$ cat config.mk
export PLATFORM = ihp-sg13g2
export DESIGN_NAME = dict_value_frame_sequencer_flat
export DESIGN_NICKNAME = d
export VERILOG_FILES = /design/src/rtl/dict_value_frame_sequencer_if.sv /design/src/rtl/dict_value_frame_sequencer.sv /design/src/flat_wrapper.sv
export SDC_FILE = /design/constraint.sdc
export NUM_CORES = 1
export LEC_CHECK = 0
export BUFFER_PORTS_ARGS = -buffer_cell sg13g2_buf_4
export CORE_AREA = 18 18 297 300
export DETAILED_ROUTE_END_ITERATION = 8
export DIE_AREA = 0 0 315 318
export GPL_TIMING_DRIVEN = 1
export PLACE_DENSITY = 0.47
export SLEW_MARGIN = 20
export SYNTH_ARGS = -nofsm -noshare
export SYNTH_HDL_FRONTEND = slang
export SYNTH_SLANG_ARGS = --single-unit
$ cat constraint.sdc
create_clock -name clk -period 1.7 [get_ports clk]
set_clock_uncertainty 0.2 [all_clocks]
set_input_delay 0.34 -clock clk [delete_from_list [all_inputs] [get_ports clk]]
set_output_delay 0.34 -clock clk [all_outputs]
set_load 0.02 [all_outputs]
$ cat src/rtl/dict_value_frame_sequencer_if.sv
// rtl/dict_value_frame_sequencer_if.sv - frame-in and result-out handshake bundle for the sequencer
interface dict_value_frame_sequencer_if #(
    parameter int STREAM_LEN = 128,
    parameter int OUT_W      = 64
);
    logic [STREAM_LEN-1:0] frame_in;
    logic                  frame_valid;
    logic                  frame_ready;
    logic [OUT_W-1:0]      result;
    logic                  result_valid;
    logic                  result_ready;

    // master: frame source plus result consumer; slave: the sequencer
    modport master (
        output frame_in, frame_valid, result_ready,
        input  frame_ready, result, result_valid
    );

    modport slave (
        input  frame_in, frame_valid, result_ready,
        output frame_ready, result, result_valid
    );
endinterface

$ cat src/rtl/dict_value_frame_sequencer.sv
// rtl/dict_value_frame_sequencer.sv - serialises frames into the dictionary compressor and returns its result
// Optional WAIT-state watchdog enabled by defining DICT_SEQ_TIMEOUT_EN.
module dict_value_frame_sequencer #(
    parameter int  CHUNK_SIZE     = 8,
    parameter int  CODEBOOK_SIZE  = 16,
    parameter int  NUM_CHUNKS     = 16,
    parameter int  TIMEOUT_CYCLES = 64,
    localparam int INDEX_BITS     = $clog2(CODEBOOK_SIZE),
    localparam int STREAM_LEN     = NUM_CHUNKS * CHUNK_SIZE,
    localparam int OUT_W          = NUM_CHUNKS * INDEX_BITS
) (
    input  logic                                clk,
    input  logic                                rst_n,
    dict_value_frame_sequencer_if.slave         bus,
    output logic                                comp_start,
    output logic                                comp_data_in,
    output logic                                comp_data_valid,
    input  logic [OUT_W-1:0]                    comp_output,
    input  logic                                comp_done,
    output logic                                busy,
    output logic                                timeout_err,
    output logic [15:0]                         frame_count
);
    localparam int CNT_W = $clog2(STREAM_LEN);
    localparam logic [CNT_W-1:0] LAST_BIT = CNT_W'(STREAM_LEN - 1);

    if (TIMEOUT_CYCLES < 1) begin : g_timeout_check
        $error("TIMEOUT_CYCLES must be at least 1");
    end

    typedef enum logic [2:0] {
        S_IDLE,
        S_START,
        S_SHIFT,
        S_WAIT,
        S_OUT
    } state_t;

    state_t                state;
    logic [STREAM_LEN-1:0] shreg;
    logic [CNT_W-1:0]      bit_cnt;

`ifdef DICT_SEQ_TIMEOUT_EN
    localparam int WD_W = $clog2(TIMEOUT_CYCLES + 1);
    localparam logic [WD_W-1:0] WD_LAST = WD_W'(TIMEOUT_CYCLES - 1);
    logic [WD_W-1:0] wdog;
`else
    assign timeout_err = 1'b0;
`endif

    // All handshake and compressor-side outputs are registered alongside the state.
    always_ff @(posedge clk or negedge rst_n) begin
        if (!rst_n) begin
            state            <= S_IDLE;
            shreg            <= '0;
            bit_cnt          <= '0;
            bus.frame_ready  <= 1'b1;
            bus.result       <= '0;
            bus.result_valid <= 1'b0;
            comp_start       <= 1'b0;
            comp_data_in     <= 1'b0;
            comp_data_valid  <= 1'b0;
            busy             <= 1'b0;
            frame_count      <= '0;
`ifdef DICT_SEQ_TIMEOUT_EN
            wdog             <= '0;
            timeout_err      <= 1'b0;
`endif
        end else begin
            case (state)
                S_IDLE: begin
                    if (bus.frame_valid) begin
                        shreg           <= bus.frame_in;
                        bit_cnt         <= '0;
                        comp_start      <= 1'b1;
                        bus.frame_ready <= 1'b0;
                        busy            <= 1'b1;
                        state           <= S_START;
                    end
                end
                S_START: begin
                    // First bit leaves here so data_valid is gap-free for the whole frame.
                    comp_start      <= 1'b0;
                    comp_data_valid <= 1'b1;
                    comp_data_in    <= shreg[STREAM_LEN-1];
                    shreg           <= {shreg[STREAM_LEN-2:0], 1'b0};
                    state           <= S_SHIFT;
                end
                S_SHIFT: begin
                    if (bit_cnt == LAST_BIT) begin
                        comp_data_valid <= 1'b0;
                        comp_data_in    <= 1'b0;
                        state           <= S_WAIT;
`ifdef DICT_SEQ_TIMEOUT_EN
                        wdog            <= '0;
`endif
                    end else begin
                        comp_data_in <= shreg[STREAM_LEN-1];
                        shreg        <= {shreg[STREAM_LEN-2:0], 1'b0};
                        bit_cnt      <= bit_cnt + 1'b1;
                    end
                end
                S_WAIT: begin
                    if (comp_done) begin
                        bus.result       <= comp_output;
                        bus.result_valid <= 1'b1;
                        state            <= S_OUT;
                    end
`ifdef DICT_SEQ_TIMEOUT_EN
                    else if (wdog == WD_LAST) begin
                        bus.result       <= '0;
                        bus.result_valid <= 1'b1;
                        timeout_err      <= 1'b1;
                        state            <= S_OUT;
                    end else begin
                        wdog <= wdog + 1'b1;
                    end
`endif
                end
                S_OUT: begin
                    if (bus.result_ready) begin
                        bus.result_valid <= 1'b0;
                        bus.frame_ready  <= 1'b1;
                        busy             <= 1'b0;
                        frame_count      <= frame_count + 16'd1;
                        state            <= S_IDLE;
`ifdef DICT_SEQ_TIMEOUT_EN
                        timeout_err      <= 1'b0;
`endif
                    end
                end
                default: state <= S_IDLE;
            endcase
        end
    end
endmodule

$ cat src/flat_wrapper.sv
// flat-port wrapper written by rule: the top's interface ports become plain ports
module dict_value_frame_sequencer_flat 
#(
    parameter int  CHUNK_SIZE     = 8,
    parameter int  CODEBOOK_SIZE  = 16,
    parameter int  NUM_CHUNKS     = 16,
    parameter int  TIMEOUT_CYCLES = 64,
    localparam int INDEX_BITS     = $clog2(CODEBOOK_SIZE),
    localparam int STREAM_LEN     = NUM_CHUNKS * CHUNK_SIZE,
    localparam int OUT_W          = NUM_CHUNKS * INDEX_BITS
)
  (clk, rst_n, comp_start, comp_data_in, comp_data_valid, comp_output, comp_done, busy, timeout_err, frame_count, bus_frame_in, bus_frame_valid, bus_result_ready, bus_frame_ready, bus_result, bus_result_valid);
  dict_value_frame_sequencer_if #(.STREAM_LEN((128)), .OUT_W((64))) bus_i ();
  input  logic clk;
  input  logic rst_n;
  output logic comp_start;
  output logic comp_data_in;
  output logic comp_data_valid;
  input  logic [OUT_W-1:0] comp_output;
  input  logic comp_done;
  output logic busy;
  output logic timeout_err;
  output logic [15:0] frame_count;
  input wire logic [$bits(bus_i.frame_in)-1:0] bus_frame_in;
  input wire logic [$bits(bus_i.frame_valid)-1:0] bus_frame_valid;
  input wire logic [$bits(bus_i.result_ready)-1:0] bus_result_ready;
  output wire logic [$bits(bus_i.frame_ready)-1:0] bus_frame_ready;
  output wire logic [$bits(bus_i.result)-1:0] bus_result;
  output wire logic [$bits(bus_i.result_valid)-1:0] bus_result_valid;
  assign bus_i.frame_in = bus_frame_in;
  assign bus_i.frame_valid = bus_frame_valid;
  assign bus_i.result_ready = bus_result_ready;
  assign bus_frame_ready = bus_i.frame_ready;
  assign bus_result = bus_i.result;
  assign bus_result_valid = bus_i.result_valid;
  dict_value_frame_sequencer #(.CHUNK_SIZE(CHUNK_SIZE), .CODEBOOK_SIZE(CODEBOOK_SIZE), .NUM_CHUNKS(NUM_CHUNKS), .TIMEOUT_CYCLES(TIMEOUT_CYCLES)) u_core (.clk(clk), .rst_n(rst_n), .bus(bus_i), .comp_start(comp_start), .comp_data_in(comp_data_in), .comp_data_valid(comp_data_valid), .comp_output(comp_output), .comp_done(comp_done), .busy(busy), .timeout_err(timeout_err), .frame_count(frame_count));
endmodule
$ cat ihp-sg13g2_excerpts/config.mk
# From ihp-sg13g2/config.mk (excerpt)
# The design's config.mk overrides what is set with ?=.
export DONT_USE_CELLS += \
sg13g2_lgcp_1 \
sg13g2_sighold \
sg13g2_slgcp_1 \
sg13g2_dfrbp_2
export IO_PLACER_V ?= Metal2
export IO_PLACER_H ?= Metal3
export CORE_MARGIN ?= 17.5
export PLACE_DENSITY ?= 0.65
export MIN_ROUTING_LAYER    ?= Metal2
export MAX_ROUTING_LAYER    ?= Metal5
$ cat ihp-sg13g2_excerpts/tech.lef
# From ihp-sg13g2/lef/sg13g2_tech.lef (excerpt)
LAYER Metal1
  TYPE ROUTING ;
  DIRECTION HORIZONTAL ;
  PITCH 0.42 ;
  WIDTH 0.16 ;
END Metal1
LAYER Metal2
  TYPE ROUTING ;
  DIRECTION VERTICAL ;
  PITCH 0.48 ;
  WIDTH 0.20 ;
END Metal2
LAYER Metal3
  TYPE ROUTING ;
  DIRECTION HORIZONTAL ;
  PITCH 0.42 ;
  WIDTH 0.20 ;
END Metal3
LAYER Metal4
  TYPE ROUTING ;
  DIRECTION VERTICAL ;
  PITCH 0.48 ;
  WIDTH 0.20 ;
END Metal4
LAYER Metal5
  TYPE ROUTING ;
  DIRECTION HORIZONTAL ;
  PITCH 0.42 ;
  WIDTH 0.20 ;
END Metal5
# From ihp-sg13g2/lef/sg13g2_stdcell.lef (excerpt)
SITE CoreSite
  CLASS CORE ;
  SIZE 0.48 BY 3.78 ;
END CoreSite
$ cat ihp-sg13g2_excerpts/setRC.tcl
# From ihp-sg13g2/setRC.tcl (excerpt)
# kohm/um and pF/um, for estimates until the routed wires are extracted.
set_layer_rc -layer Metal2 -resistance 2.53519E-03 -capacitance 1.69121E-04
set_layer_rc -layer Metal3 -resistance 1.54329E-03 -capacitance 1.82832E-04
set_layer_rc -layer Metal4 -resistance 6.31424E-04 -capacitance 1.66454E-04
set_layer_rc -layer Metal5 -resistance 6.84051E-04 -capacitance 8.57431E-05
set_wire_rc -signal -resistance 2.07259E-03 -capacitance 1.73072E-04
set_wire_rc -clock -resistance 2.48603E-03 -capacitance 1.44812E-04
$ cat ihp-sg13g2_excerpts/cells.lib
/* Parts of the Liberty data used for synthesis and timing (excerpt, values as in the source).
   Cells: for some kinds of gate, the type with the most instances after synthesis. It also covers
   part of the worst setup path after synthesis. Delay tables are given for some arcs of that path.
   Where several tables fit an arc's edges, the slowest sets its delay; tables that set no delay on
   this path are left out. The other tables are samples, cut to their first index points. Other
   cells, attributes and tables are omitted. */
/* ihp-sg13g2/lib/sg13g2_stdcell_typ_1p20V_25C.lib */
library (sg13g2_stdcell_typ_1p20V_25C) {
  delay_model : table_lookup;
  capacitive_load_unit (1,pf);
  leakage_power_unit : "1pW";
  time_unit : "1ns";
  voltage_unit : "1V";
  nom_temperature : 25;
  nom_voltage : 1.2;
  operating_conditions (sg13g2_stdcell_typ_1p20V_25C) {
    process : 1;
    temperature : 25;
    voltage : 1.2;
  }
  power_lut_template (POWER_7x7ds1) {
    variable_1 : input_transition_time;
    variable_2 : total_output_net_capacitance;
  }
  lu_table_template (TIMING_DELAY_7x7ds1) {
    variable_1 : input_net_transition;
    variable_2 : total_output_net_capacitance;
  }
  power_lut_template (passive_POWER_7x1ds1) {
    variable_1 : input_transition_time;
  }
  cell (sg13g2_a21oi_2) {
    area : 14.5152;
    pin (Y) {
      direction : "output";
      function : "!((A1*A2)+B1)";
      timing () {
        related_pin : "B1";
        timing_sense : negative_unate;
        timing_type : combinational;
        when : "(A1 * !A2)";
        cell_rise (TIMING_DELAY_7x7ds1) {
          index_1 ("0.0186, 0.0966, 0.174, 0.3294, 0.6408, 1.263, 2.5074");
          index_2 ("0.001, 0.0468, 0.078, 0.1296, 0.216, 0.36, 0.6");
          values ( \
            "0.0401992, 0.177198, 0.267732, 0.416975, 0.666553, 1.08196, 1.77466", \
            "0.0660543, 0.212434, 0.303201, 0.452871, 0.702881, 1.11871, 1.81278", \
            "0.0811689, 0.246335, 0.338157, 0.487712, 0.737717, 1.15453, 1.84717", \
            "0.101726, 0.305888, 0.406276, 0.560024, 0.810386, 1.22611, 1.91903", \
            "0.129708, 0.396979, 0.519972, 0.694218, 0.957056, 1.37613, 2.06865", \
            "0.166471, 0.522301, 0.680492, 0.899651, 1.20706, 1.66057, 2.36242", \
            "0.214104, 0.6855, 0.900527, 1.18816, 1.58371, 2.13, 2.91472" \
          );
        }
      }
    }
    pin (A1) {
      direction : "input";
      capacitance : 0.00581304;
    }
    pin (A2) {
      direction : "input";
      capacitance : 0.00608028;
    }
    pin (B1) {
      direction : "input";
      capacitance : 0.00564011;
    }
  }
  cell (sg13g2_buf_1) {
    area : 7.2576;
    pin (X) {
      direction : "output";
      function : "A";
      timing () {
        related_pin : "A";
        timing_sense : positive_unate;
        timing_type : combinational;
        cell_fall (TIMING_DELAY_7x7ds1) {
          index_1 ("0.0186, 0.0966, 0.174, 0.3294, 0.6408, 1.263, 2.5074");
          index_2 ("0.001, 0.0234, 0.039, 0.0648, 0.108, 0.18, 0.3");
          values ( \
            "0.0526983, 0.107891, 0.142774, 0.200168, 0.296146, 0.455843, 0.722237", \
            "0.0854813, 0.142136, 0.177085, 0.234525, 0.330515, 0.491617, 0.756459", \
            "0.105421, 0.163464, 0.198522, 0.256115, 0.352066, 0.511884, 0.778005", \
            "0.132725, 0.194589, 0.229552, 0.287209, 0.383192, 0.54323, 0.809102", \
            "0.16867, 0.237272, 0.27227, 0.32979, 0.425438, 0.585066, 0.851331", \
            "0.212305, 0.292907, 0.329177, 0.387075, 0.482603, 0.641712, 0.908017", \
            "0.262584, 0.362418, 0.402889, 0.463657, 0.559591, 0.719389, 0.985341" \
          );
        }
      }
    }
    pin (A) {
      direction : "input";
      capacitance : 0.00226339;
    }
  }
  cell (sg13g2_buf_8) {
    area : 23.5872;
    cell_leakage_power : 692.69;
    pin (X) {
      direction : "output";
      function : "A";
    }
    pin (A) {
      direction : "input";
      capacitance : 0.00856578;
    }
  }
  cell (sg13g2_dfrbpq_1) {
    area : 48.9888;
    cell_leakage_power : 510.516;
    pin (Q) {
      direction : "output";
      function : "IQ";
    }
    pin (CLK) {
      direction : "input";
      capacitance : 0.00276968;
      internal_power () {
        rise_power (passive_POWER_7x1ds1) {
          index_1 ("0.0186, 0.0966, 0.174");
          values ( \
            "0.0110468, 0.0106605, 0.0106869" \
          );
        }
      }
    }
    pin (D) {
      direction : "input";
      capacitance : 0.00141962;
    }
    pin (RESET_B) {
      direction : "input";
      capacitance : 0.00508666;
    }
    ff (IQ,IQN) {
      clear : "RESET_B'";
      clocked_on : "CLK";
      next_state : "D";
    }
  }
  cell (sg13g2_mux2_1) {
    area : 18.144;
    cell_leakage_power : 246.339;
    pin (X) {
      direction : "output";
      function : "(!S*A0)+(S*A1)";
      internal_power () {
        related_pin : "S";
        rise_power (POWER_7x7ds1) {
          index_1 ("0.0186, 0.0966, 0.174");
          index_2 ("0.001, 0.0234, 0.039");
          values ( \
            "0.00907677, 0.00945737, 0.00948487", \
            "0.00898543, 0.00934673, 0.00940513", \
            "0.00895423, 0.00924473, 0.00930633" \
          );
        }
      }
    }
    pin (A0) {
      direction : "input";
      capacitance : 0.00278055;
    }
    pin (A1) {
      direction : "input";
      capacitance : 0.00288461;
    }
    pin (S) {
      direction : "input";
      capacitance : 0.00505031;
    }
  }
}
# After elaboration in Yosys (flattened, before gate mapping)
# Index checks and enable logic that the tools add are counted.
# op_classes
muxes	24
addsub	2
n_eq_ne	10
reduce_logical	16
# op_table
cell	n
case mux 128 bit (3 select lines)	1
2-to-1 mux 128 bit	2
adder 16 x 1 -> 16 bit (second input constant)	1
case mux 3 bit (5 select lines)	1
2-to-1 mux 7 bit	2
case mux 7 bit (2 select lines)	1
2-to-1 mux 3 bit	4
case mux 1 bit (2 select lines)	6
AND reduction 3 bit	4
nonzero test 2 bit	5
!= test 2 bit (second input constant)	4
AND reduction 2 bit	4
adder 7 x 1 -> 7 bit (second input constant)	1
== test 7 bit (second input constant)	1
2-to-1 mux 1 bit	7
== test 3 x 2 -> 1 bit (second input constant)	2
AND reduction 4 bit	1
== test 3 x 1 -> 1 bit (second input constant)	1
== test 3 bit (second input constant)	1
logical NOT 3 bit	1
nonzero test 3 bit	1
!= test 2 x 1 -> 1 bit (second input constant)	1
# totals
output_inout_bits	87
register_bits	224
elab_cells	63

# Logic depth before layout (Yosys ltp)
# depth
word_depth	3
mapped_depth	8
ltp_nobuf	4

# Worst setup path after synthesis
# No wires, ideal clock.
# synth_timing
path_kind	input to register
startpoint	in bus_frame_valid
endpoint	reg u_core.shreg[100]
path_buffers	3
path_slack_ps	345
t_arrival_ps	1034
setup_time_ps	122
cell_stages	7
t_required_ps	1378
cell_sequence	buf_1 > nor2_1 > nor3_1 > a21oi_2 > buf_16 > buf_16 > mux2_1
# synth_via
elab_chain_len	2
# synth_lines
item	line	text
start: declaration	flat_wrapper.sv:25	input wire logic [$bits(bus_i.frame_valid)-1:0] bus_frame_valid;
!= test 2 bit (no source line)	--	
AND reduction 3 bit (no source line)	--	
end signal: assignment	dict_value_frame_sequencer.sv:73	shreg <= bus.frame_in;
end signal: assignment	dict_value_frame_sequencer.sv:86	shreg <= {shreg[STREAM_LEN-2:0], 1'b0};
end signal: assignment	dict_value_frame_sequencer.sv:99	shreg <= {shreg[STREAM_LEN-2:0], 1'b0};
end: declaration	dict_value_frame_sequencer.sv:40	logic [STREAM_LEN-1:0] shreg;
# Every way passes these cells.
# A chain may end at the register's enable or synchronous reset.

# Final worst setup path
# layout_timing
startpoint	reg u_core.bit_cnt[2]
endpoint	reg u_core.shreg[25]
# layout_via
elab_chain_len	3
# layout_lines
item	line	text
start: declaration	dict_value_frame_sequencer.sv:41	logic [CNT_W-1:0] bit_cnt;
start signal: assignment	dict_value_frame_sequencer.sv:100	bit_cnt <= bit_cnt + 1'b1;
== test 7 bit	dict_value_frame_sequencer.sv:90	if (bit_cnt == LAST_BIT) begin
!= test 2 bit (no source line)	--	
AND reduction 3 bit (no source line)	--	
# Every way passes these cells.

# Cells and area after synthesis, for the excerpt's cell types
# synth_cells_by_type
cell_type	n	total_area_um2
mux2_1	322	5842.4
dfrbpq_1	224	10973.5
buf_8	17	401.0
buf_1	6	43.5
a21oi_2	1	14.5
types not in the excerpt (32)	150	2013.9
total	720	19288.8

# Cell delays on the worst setup path before layout
# No wires, ideal clock.
# synth_path_start
path_kind	input to register
port_arrival_ns	0.3400
# synth_arcs
cell_type	arc	edge_in_out	input_slew_ns	fanout	load_cap_pF	arc_delay_ns	t_out_ns
buf_1	A -> X	fall -> fall	0.0000	7	0.0203	0.0921	0.4321
nor2_1	B -> Y	fall -> rise	0.0705	1	0.0030	0.0631	0.4951
nor3_1	C -> Y	rise -> fall	0.0535	1	0.0055	0.0464	0.5415
a21oi_2	B1 -> Y	fall -> rise	0.0351	2	0.0260	0.1217	0.6632
buf_16	A -> X	rise -> rise	0.1336	10	0.1734	0.1404	0.8036
buf_16	A -> X	rise -> rise	0.0601	10	0.0510	0.0860	0.8895
mux2_1	S -> X	rise -> fall	0.0284	1	0.0014	0.1441	1.0336
# synth_path_end
t_arrival_ns	1.0336
t_required_ns	1.3783
path_slack_ns	0.3447

==> flow_summary.ini <==
[layout]
area_growth_pct = 29.63
final.fill_count = 4871
fin_area_um2 = 25000
fin_nets = 1306
final_layout_size_suffix_gt1_share_pct = 35.05
antenna_cells = 0

[synthesis]
synth.distinct_cells = 37
syn_nets = 917
ys_ff_latch = 224
syn_area_um2 = 19290
synth_flop_cell = dfrbpq_1
syn_avg_cell_area_um2 = 26.79
synthTopCellsByArea = dfrbpq_1, mux2_1, buf_16
ys_seq_area_share_pct = 56.89
yosysTopAreaCellShare_pct = 56.89
ys_warn_count = 1
synth.largest_area_cell = dfrbpq_1
syn_inst = 720

[timing]
fmax_mhz = 652.9
setup_viol_count_final = 0
hold_viol = 0
setup_tns_ps = 0
drv_fanout = 0
post-route-min-period_ps = 1532
rsz0062_at_grt = false
worstMarginPinSlew_ps = 260.9
drv_slew = 0
relSlewSlack_pct = 89.59
period_share_pct = 90.10

[clock_network]
clk_pin_slew_worst_paths_ps = 30
cts_repair_resize_count = 0
postCtsHoldBufs = 0
root_buffer = buf_16
cts_sinks = 224
cts_buffers = 33
htreeDepth = 2
clk_path_buf_depth = 3
post-cts-setup-buffers = 0
cts_tree = built
clk_latency_ps = 260

[critical_path]
crit_top_cell = buf_8
slowest_stage = and4_1
crit_path_end_kind = register
r2r_slack_ps = 170
worst-path-buf-inv = 3
path_max_fanout = 8
worstSetupStartpointType = register
required_ps = 1640
cp_slowest_stage_delay_ps = 240
cp.arrival_ps = 1470
critPathKind = reg -> reg
crit_path_cell_trace = and4_1, nand2_2, a21oi_2, buf_8, buf_2, buf_8, mux2_1
critPathTopFamily = buffers and inverters

[floorplan]
pin_count = 284
dieArea_um2 = 100200
core-area_um2 = 77870
die_h_um = 318
std_cell_rows = 74
die_w_um = 315
start_util_pct = 24.77
nWellTaps = 0

[placement]
hpwl_um = 32070
gp_congestion = 0.5260
port_buffers = 282
placed_cell_area_um2 = 23510

[drt]
vias_per_cell = 5.893
routed_wl_um = 39870
first_pass_iters = 4
drtAntennaViolNets = 0
drc = 0
vias = 6523
wl_per_cell_um = 36.01
drt_first_iter_violations = 207

[power_and_ir_drop]
leakagePower_nw = 3533
vdd_drop_max_mv = 9.631
powerDensity_nw_per_um2 = 1033

[grt]
antenna_found_initial = 0
grt_max_degree = 9
grt.total_usage_pct = 5.169
grt_pass1_wl_um = 58530
grt_pass1_vias = 7606
overflow = 0

[flow_run]
cap_viol_max_count = 0

[outcome]
outcome = complete, no violations

[hold_path]
hp-class = in -> reg
==> synthesized netlist by cell type (all sizes together) (7+ instances only) <==
| cell type | number |
|---|---|
| buf | 48 |
| xor2 | 8 |
| dfrbpq | 224 |
| o21ai | 9 |
| nor2 | 16 |
| mux2 | 322 |
| nor3 | 7 |
| nand3 | 7 |
| a21oi | 11 |
| nand2 | 13 |
| inv | 12 |
| xnor2 | 9 |
==> worst reg2reg max path: cells and delay by family, from the launching register on <==
kind | cells | stage delay [ps]
flip-flops | 1 | 200
AO/OA/AOI/OAI | 1 | 140
buffers and inverters | 3 | 380
AND/OR/NAND/NOR | 2 | 340
multiplexers | 1 | 160
==> state kept, by name (all words and copies together) (netlist names) <==
| register | cells |
|---|---|
| u_core.state | 3 |
| u_core.bus.result_valid | 1 |
| u_core.bus.frame_ready | 1 |
| u_core.comp_data_in | 1 |
| u_core.busy | 1 |
| u_core.bit_cnt | 7 |
| u_core.shreg | 128 |
| u_core.comp_start | 1 |
| u_core.frame_count | 16 |
| u_core.comp_data_valid | 1 |
| u_core.bus.result | 64 |
==> stage by stage <==
stage	total power (W)	utilization (%)	hold slack, ps	worst slack (ps)	std cells
floorplan	0.01986	-	71.40	344.7	720
detailed placement	0.02170	30.18	76.47	112.5	1074
CTS	0.02614	32.11	17.16	101.2	1107
finish	0.02582	32.11	71.31	168.3	1107
global route	0.02715	32.11	24.03	12.39	1107
global placement	0.02168	30.18	74.54	143.4	1074
==> where the power goes <==
group	switching [W]	total, W	internal, W
combinational	0.00345	0.00982	0.00637
clock	0.00155	0.00438	0.00282
sequential	0.000860	0.0116	0.0108
==> cell type report <==
class	count	area, µm²	area share (%)
multi-input cells	435	7020	28.07
inverters	12	65.32	0.2612
flip-flops and latches	224	10970	43.89
clock buffers	33	1497	5.987
repair buffers	402	5441	21.76
tie cells	1	7.258	0.02903
==> kinds of logic (layout without fill, tap and decap cells) <==
logic type,count (synthesis),after routing,synth area share (%)
multiplexers,322,322,30.29
flip-flops,224,224,56.89
AND/OR/NAND/NOR,71,71,3.509
AO/OA/AOI/OAI,25,25,1.317
other,1,1,0.03763
XOR/XNOR,17,17,1.279
buffers and inverters,60,447,6.679
==> cells in the final DEF (no fill, tap or decap), drive strengths merged <==
master,instances
buf,435
mux2,322
dfrbpq,224
nor2,16
nand2,13
inv,12
a21oi,11
o21ai,9
xnor2,9
xor2,8
nand3,7
nor3,7
nor2b,6
and3,4
nand2b,4
nor4,4
a221oi,3
and2,3
nand4,2
or2,2
and4,1
or4,1
nand3b,1
a22oi,1
a21o,1
tielo,1
==> worst paths after layout <==
kind,cells after the start,to,start
max,7,u_core.shreg[25],u_core.bit_cnt[2]
min,2,u_core.bus.result[59],comp_output[59]
max reg2reg,7,u_core.shreg[25],u_core.bit_cnt[2]
min reg2reg,1,u_core.frame_count[15],u_core.frame_count[15]
max in group asynchronous,3,u_core.shreg[77],rst_n
min in group asynchronous,1,u_core.shreg[71],rst_n
==> per-layer routing <==
layer   GRT usage, %  vias to the layer above  wire length (µm)
Metal4             0                        0                33
Metal5             0                        -                 0
Metal3         9.525                       12             20270
Metal2         11.26                     2978             19570
Metal1             -                     3533                 -
Note: power is estimated with default switching activity, not from simulation.
